`config.mk`:
```
export PLATFORM = asap7
export DESIGN_NAME = wide_add_sequencer
export DESIGN_NICKNAME = d
export VERILOG_FILES = /design/src/rtl/mac_pkg.sv /design/src/rtl/wide_add_sequencer_chunk_adder.sv /design/src/rtl/wide_add_sequencer.sv
export SDC_FILE = /design/constraint.sdc
export NUM_CORES = 2
export LEC_CHECK = 0
export ABC_AREA = 1
export BUFFER_PORTS_ARGS = -buffer_cell BUFx2_ASAP7_75t_R
export CORE_ASPECT_RATIO = 2
export CORE_UTILIZATION = 45
export CORNER = BC
export CTS_CLUSTER_SIZE = 30
export DETAILED_ROUTE_END_ITERATION = 10
export GPL_TIMING_DRIVEN = 1
export PLACE_DENSITY = 0.68
export SYNTH_ARGS = -nofsm -noshare
export SYNTH_HDL_FRONTEND = slang
export SYNTH_HIERARCHICAL = 1
export SYNTH_MINIMUM_KEEP_SIZE = 0
export SYNTH_SLANG_ARGS = --single-unit
```
`constraint.sdc`:
```
# times in ps, capacitances in fF
create_clock -name clk -period 2460 [get_ports clk]
set_clock_uncertainty 5 [all_clocks]
set_input_delay 246 -clock clk [delete_from_list [all_inputs] [get_ports clk]]
set_output_delay 246 -clock clk [all_outputs]
set_load 2 [all_outputs]
```
`src/rtl/mac_pkg.sv`:
```
// Shared definitions for the MAC datapath blocks.
//  - state_t   : controller state encoding (IDLE / RUN / DONE)
//  - DEF_WIDTH : default operand width
//  - DEF_CHUNK : default adder slice width
//  - cnt_w()   : counter width for n steps, never less than 1 bit
//  - fa()      : single-bit full-adder cell, returns {carry, sum}
package mac_pkg;

  localparam int DEF_WIDTH = 512;
  localparam int DEF_CHUNK = 64;

  typedef enum logic [1:0] {
    ST_IDLE = 2'd0,
    ST_RUN  = 2'd1,
    ST_DONE = 2'd2
  } state_t;

  function automatic int cnt_w(input int n);
    return (n <= 1) ? 1 : $clog2(n);
  endfunction

  function automatic logic [1:0] fa(input logic a, input logic b, input logic ci);
    return {(a & b) | (ci & (a ^ b)), a ^ b ^ ci};
  endfunction

endpackage

```
`src/rtl/wide_add_sequencer_chunk_adder.sv`:
```
// chunk_adder: combinational CHUNK-bit ripple-carry slice.
// Ports:
//  a, b  in   CHUNK  addends
//  cin   in   1      carry into bit 0
//  s     out  CHUNK  a + b + cin (low CHUNK bits)
//  cout  out  1      carry out of bit CHUNK-1
// The carry is threaded through a scalar loop variable, so the chain is a
// straight ripple of full-adder cells with no feedback through a vector.
module chunk_adder
  import mac_pkg::*;
#(
  parameter int CHUNK = DEF_CHUNK
) (
  input  logic [CHUNK-1:0] a,
  input  logic [CHUNK-1:0] b,
  input  logic             cin,
  output logic [CHUNK-1:0] s,
  output logic             cout
);

  logic c;

  always_comb begin
    c = cin;
    s = '0;
    for (int i = 0; i < CHUNK; i++) begin
      {c, s[i]} = fa(a[i], b[i], c);
    end
    cout = c;
  end

endmodule

```
`src/rtl/wide_add_sequencer.sv`:
```
// wide_add_sequencer: multi-cycle WIDTH-bit adder, sum = x + y + cin.
// One CHUNK-bit ripple slice is reused for NCHUNK = WIDTH/CHUNK cycles,
// LSB chunk first, with the inter-chunk carry kept in a register.
// Ports:
//  clk, rst_n          clock (rising) / async active-low reset
//  in_valid, in_ready  operand handshake; in_ready high only in IDLE
//  x, y, cin           operands, sampled only on the accepting edge
//  out_valid,out_ready result handshake; out_valid held until accepted
//  sum, cout           registered result and final carry
//  busy                high while an operation is in RUN or DONE
module wide_add_sequencer
  import mac_pkg::*;
#(
  parameter int WIDTH = DEF_WIDTH,
  parameter int CHUNK = DEF_CHUNK
) (
  input  logic             clk,
  input  logic             rst_n,
  input  logic             in_valid,
  output logic             in_ready,
  input  logic [WIDTH-1:0] x,
  input  logic [WIDTH-1:0] y,
  input  logic             cin,
  output logic             out_valid,
  input  logic             out_ready,
  output logic [WIDTH-1:0] sum,
  output logic             cout,
  output logic             busy
);

  localparam int NCHUNK = WIDTH / CHUNK;
  localparam int CW     = cnt_w(NCHUNK);

  if (CHUNK < 1 || (WIDTH % CHUNK) != 0) begin : g_bad_cfg
    $error("wide_add_sequencer: WIDTH must be a positive multiple of CHUNK");
  end

  state_t           st;
  logic [WIDTH-1:0] xr, yr;   // operands, shifted right one chunk per RUN cycle
  logic [WIDTH-1:0] xn, yn;
  logic             cr;       // carry between chunks
  logic [CW-1:0]    cnt;
  logic             last;
  logic [CHUNK-1:0] s_sl;
  logic             c_sl;

  // The active chunk always sits in the low bits of the operand registers.
  chunk_adder #(.CHUNK(CHUNK)) u_add (
    .a    (xr[CHUNK-1:0]),
    .b    (yr[CHUNK-1:0]),
    .cin  (cr),
    .s    (s_sl),
    .cout (c_sl)
  );

  if (NCHUNK > 1) begin : g_shr
    assign xn = {{CHUNK{1'b0}}, xr[WIDTH-1:CHUNK]};
    assign yn = {{CHUNK{1'b0}}, yr[WIDTH-1:CHUNK]};
  end else begin : g_shr1
    assign xn = '0;
    assign yn = '0;
  end

  assign last = (cnt == CW'(NCHUNK - 1));

  always_ff @(posedge clk or negedge rst_n) begin
    if (!rst_n) begin
      st        <= ST_IDLE;
      in_ready  <= 1'b1;
      out_valid <= 1'b0;
      busy      <= 1'b0;
      sum       <= '0;
      cout      <= 1'b0;
      cnt       <= '0;
      cr        <= 1'b0;
      xr        <= '0;
      yr        <= '0;
    end else begin
      case (st)
        ST_IDLE: begin
          // in_ready is high throughout IDLE, so in_valid alone accepts.
          if (in_valid) begin
            xr       <= x;
            yr       <= y;
            cr       <= cin;
            cnt      <= '0;
            in_ready <= 1'b0;
            busy     <= 1'b1;
            st       <= ST_RUN;
          end
        end
        ST_RUN: begin
          for (int i = 0; i < NCHUNK; i++) begin
            if (cnt == CW'(i)) sum[i*CHUNK +: CHUNK] <= s_sl;
          end
          cr <= c_sl;
          xr <= xn;
          yr <= yn;
          if (last) begin
            cnt       <= '0;
            cout      <= c_sl;
            out_valid <= 1'b1;
            st        <= ST_DONE;
          end else begin
            cnt <= cnt + CW'(1);
          end
        end
        ST_DONE: begin
          if (out_ready) begin
            out_valid <= 1'b0;
            busy      <= 1'b0;
            in_ready  <= 1'b1;
            st        <= ST_IDLE;
          end
        end
        default: begin
          out_valid <= 1'b0;
          busy      <= 1'b0;
          in_ready  <= 1'b1;
          st        <= ST_IDLE;
        end
      endcase
    end
  end

endmodule

```
# Word-level counts from Yosys, hierarchy flattened
# Cells that the tools add are included.
[op_classes]
n_reduce_logical = 15
muxes = 21
n_eq_ne = 12
n_bitwise = 322
add_sub_neg = 1
[ops]
columns = ["operator", "count"]
rows = [
  ["$pmux 512 s2", 2],
  ["$mux 512", 2],
  ["$and 1x1->1", 128],
  ["$xor 1x1->1", 128],
  ["$or 1x1->1", 64],
  ["$reduce_and 2->1", 9],
  ["$eq 3x3->1 const B", 4],
  ["$pmux 1 s3", 3],
  ["$reduce_and 3->1", 3],
  ["$eq 3x2->1 const B", 2],
  ["$mux 1", 6],
  ["$mux 2", 3],
  ["$mux 3", 2],
  ["$ne 2x2->1 const B", 3],
  ["$pmux 2 s3", 1],
  ["$pmux 3 s2", 1],
  ["$add 3x1->3 const B", 1],
  ["$eq 3x1->1 const B", 1],
  ["$logic_not 3->1", 1],
  ["$eq 2x1->1 const B", 1],
  ["$eq 2x2->1 const B", 1],
  ["$logic_not 2->1", 1],
  ["$not 1->1", 2],
  ["$pmux 1 s2", 1],
  ["$reduce_bool 2->1", 1],
]
[word_totals]
elab_cells = 388
register_bits = 1546
in_bits = 1029
output_inout_bits = 516

# Logic depth before layout (Yosys ltp)
[logic_depth]
ltp_word = 130
depth_mapped = 131

# Cells and area by module
# Netlist, hierarchy kept.
[modules_own_cells]
columns = ["module", "area_each_um2", "cells_per_inst", "instances"]
rows = [
  ["wide_add_sequencer", 1131.656, 7722, 1],
  ["chunk_adder", 22.395, 192, 1],
]

# Worst setup path before layout
# Ideal clock, no wire load.
[synth_timing]
kind = "reg2reg"
startpoint = "register cr"
endpoint = "register sum[127]"
t_arrival_ps = 1996.3
n_path_buf = 0
setup_slack_ps = 443.0
required_time_ps = 2439.3
stages_incl_launch_ff = 132
cell_sequence = "DFFASRHQNx1 INVx1 FAx1 INVx3 FAx1 INVx3 FAx1 INVx3 FAx1 INVx3 FAx1 INVx3 FAx1 INVx3 FAx1 INVx3 FAx1 INVx3 [... 96 more ...] FAx1 INVx3 FAx1 INVx3 FAx1 INVx3 FAx1 INVx3 FAx1 INVx3 FAx1 INVx3 FAx1 INVx3 FAx1 INVx3 INVx1 OAI21x1"
[synth_between]
elab_chain_len = 127
[synth_rtl]
columns = ["item", "line_no", "source"]
rows = [
  ["from (decl)", "wide_add_sequencer.sv:41", "logic cr;"],
  ["from (signal assigned)", "wide_add_sequencer.sv:85", "cr <= cin;"],
  ["from (signal assigned)", "wide_add_sequencer.sv:96", "cr <= c_sl;"],
  ["$and 1x1->1", "mac_pkg.sv:23", "return {(a & b) | (ci & (a ^ b)), a ^ b ^ ci};"],
  ["$or 1x1->1", "mac_pkg.sv:23", ""],
  ["$and 1x1->1", "mac_pkg.sv:23", ""],
  ["$or 1x1->1", "mac_pkg.sv:23", ""],
  ["$and 1x1->1", "mac_pkg.sv:23", ""],
  ["$or 1x1->1", "mac_pkg.sv:23", ""],
  ["$and 1x1->1", "mac_pkg.sv:23", ""],
  ["$or 1x1->1", "mac_pkg.sv:23", ""],
  ["[... 112 more ...]", "--", ""],
  ["$and 1x1->1", "mac_pkg.sv:23", ""],
  ["$or 1x1->1", "mac_pkg.sv:23", ""],
  ["$and 1x1->1", "mac_pkg.sv:23", ""],
  ["$or 1x1->1", "mac_pkg.sv:23", ""],
  ["$and 1x1->1", "mac_pkg.sv:23", ""],
  ["$or 1x1->1", "mac_pkg.sv:23", ""],
  ["$xor 1x1->1", "mac_pkg.sv:23", ""],
  ["net s_sl[63]", "wide_add_sequencer.sv:44", "logic [CHUNK-1:0] s_sl;"],
  ["to (signal, indexed assignment)", "wide_add_sequencer.sv:94", "if (cnt == CW'(i)) sum[i*CHUNK +: CHUNK] <= s_sl;"],
  ["to (decl)", "wide_add_sequencer.sv:26", "output logic [WIDTH-1:0] sum,"],
]
# The timed path passes the listed nets, and every way through them passes these cells.
# A chain may end at the register's enable or synchronous reset.

# Worst setup path in the final report
[layout_timing]
startpoint = "register cr"
endpoint = "register sum[191]"
# The elaborated chain is that of the path after synthesis.

==> flow_summary.yaml <==
outcome:
  status: "complete, but fails checks"
  violations: "slew limit"
min_path:
  hp-class: "register to register"
drt:
  drcViolationCount: 0
  dr.first_iter.drc_count: 2220
  vias: 79041
  wl_per_cell_um: 2.90
  vias_per_cell: 6.98
  wirelength_um: 32800
  firstDrtPassIters: 4
  ant_nets: 0
finish:
  final_area_mm2: 0.00136
  multi_input_area_um2: 475
  areaGrowthSynthToFinish_pct: 17.7
  fin_nets: 11702
  drive_above_1_share_pct: 21.5
  antenna-diode-count: 0
  fillers: 13269
  final_util_pct: 53.3
  regArea_um2: 586
worst_setup_path:
  r2r_setup_slack_ps: 311
  cpPeakStageDelay_ps: 47
  cp_slowest_cell: "DFFASRHQNx1"
  critical-path-top-delay-family: "adder cells"
  cp.arrival_ps: 2221
  crit_path_max_fanout: 8
  crit_path_start_kind: "register"
  crit_required_ps: 2532
  critPathKind: "register to register"
  cp.buffers_inverters: 66
  cp-end-kind: "register"
cts:
  postCtsHoldBufs: 0
  cts_buffers: 72
  clkSlewWorstSetupHoldPaths_ps: 21
  cts_tree: "done"
  htreeDepth: 3
  cts_resized: 0
  cts-root-buf: "BUFx16f"
  clkLatencyLatePin_ps: 96
  cts_buffer_depth: 3
  numClockSinks: 1546
  postCtsSetupBuffers: 0
yosys:
  synth-compound-area-share_pct: 22.3
  yosys_warnings: 33
  avgSynthCellArea_um2: 0.146
  yosysMostFrequentCell: "DFFASRHQNx1"
  yosys.area.top_type: "DFFASRHQNx1"
  synthArstFlopShare_pct: 100
  synth_comb_area_leader: "compound AO/OA/AOI/OAI gates"
  synth_cells: 7914
  netlist_top_cells_count: "DFFASRHQNx1 (1,546), NAND2x1 (1,418), OAI21x1 (1,285), AO21x1 (898), INVx1 (843)"
  synthSimpleGateAreaFrac_pct: 17.7
  synth_ff_type: "DFFASRHQNx1"
  yosysUniqueCellTypes: 24
  synthXorXnorAreaFrac_pct: 0
  syn_area_mm2: 0.00115
  synth_fa_ha_area_share_pct: 1.13
  synth_top_cell_area_share_pct: 50.8
  synth.area.top_cells: "DFFASRHQNx1 (51%), OAI21x1 (13%), NAND2x1 (11%)"
  ys_seq_area_share_pct: 50.8
  ys_ff_latch: 1546
die:
  die_x_um: 37.8
  die_h_um: 73.6
  rows: 264
  pin_count: 1545
  start_util_pct: 45.3
  dieArea_mm2: 0.00278
  core_mm2: 0.00255
sta:
  setup_ws_ps: 311
  min_period_ps: 2149
  max_freq_mhz: 465
  min_period_over_period_pct: 87.4
  slew-limit-headroom_pct: -23.7
  tns_ps: 0
  worst_pin_slew_ps: 396
  setup_violations: 0
  rsz0062_at_grt: "false"
  slew_violations: 267
  hold_viol: 0
power_and_ir_drop:
  p_per_area_mw_per_mm2: 4160
  power_uw: 5650
  p_leak_uw: 0.596
  ir_drop_mv: 1.36
grt:
  grt_max_degree: 134
  grt_pass1_vias: 70881
  grt_pass1_wl_um: 47000
  grt_overflow: 0
  track_usage_pct: 13.9
placement:
  dp_slack_ps: 315
  port_buffers: 1544
  dp.final_hpwl_um: 26000
  dpl-instance-area_mm2: 0.00132
  gp_congestion: 0.607
run:
  maxCapViolCount: 0
-- where the power goes --
group | total [uW] | internal, uW | switching [uW]
clock network | 799 | 456 | 343
logic | 3060 | 1160 | 1900
registers | 1790 | 1510 | 278
total | 5650 | 3130 | 2520
-- tightest hold or removal path, cell delays in order, from the launching register on --
cell         delay, ps
DFFASRHQNx1         45
OAI21x1              9
AO21x1              15
-- per-layer routing --
metal | vias up | wire length (um) | track usage, %
M5 | 16 | 1430 | 3.75
M2 | 43993 | 10600 | 29.9
M6 | 0 | 14 | 0
M4 | 742 | 5390 | 8.29
M7 | - | 0 | 0
M3 | 5596 | 15400 | 27.0
M1 | 28694 | - | -
-- cells by family after synthesis --
kind of cell,count (synthesis)
other,1
AO/OA/AOI/OAI,2447
buffers and inverters,1527
adder cells (fa/ha/maj),64
flip-flops,1546
AND/OR/NAND/NOR,2329
-- cells in the final DEF, fill, tap and decap left out, types with 64 or more instances in the layout --
| cell | instances |
|---|---|
| AND2x2 | 259 |
| AO21x1 | 898 |
| AO32x1 | 128 |
| BUFx2 | 1552 |
| BUFx24 | 72 |
| DFFASRHQNx1 | 1546 |
| FAx1 | 64 |
| INVx1 | 842 |
| INVx3 | 135 |
| NAND2x1 | 1412 |
| NOR2x1 | 644 |
| OA21x2 | 130 |
| OAI21x1 | 1285 |
| TIEHIx1 | 1546 |
-- cell type report --
| type | count | area share (%) |
|---|---|---|
| sequential | 1546 | 43.1 |
| multi-input combinational | 4840 | 35.0 |
| timing repair buffer | 1630 | 9.04 |
| tie | 1546 | 4.98 |
| inverter | 973 | 3.42 |
| clock buffer | 104 | 2.71 |
| tap | 661 | 1.42 |
| clock inverter | 25 | 0.317 |
-- path summary, 6_finish.rpt --
check                         from        to  cells after the start
min reg2reg                yr[255]   yr[191]                      2
max reg2reg                     cr  sum[191]                    131
max                             cr  sum[191]                    131
min                        yr[255]   yr[191]                      2
max in group asynchronous    rst_n   xr[298]                      6
min in group asynchronous    rst_n   yr[480]                      1
-- sequential cells by signal, summed over array words and instances, names as in the netlist --
name and cells:
sum 512, xr 512, yr 512, cnt 3
st 2, busy 1, cout 1, cr 1
in_ready 1, out_valid 1
-- per-stage QoR --
stage	cells	hold WS, ps
after floorplan	9459	32.0
after global placement	11195	33.4
after detailed placement	11195	33.8
after CTS	11324	26.6
after global routing	11325	35.2
final	11325	33.7
Power figures use the tool's default switching activity.
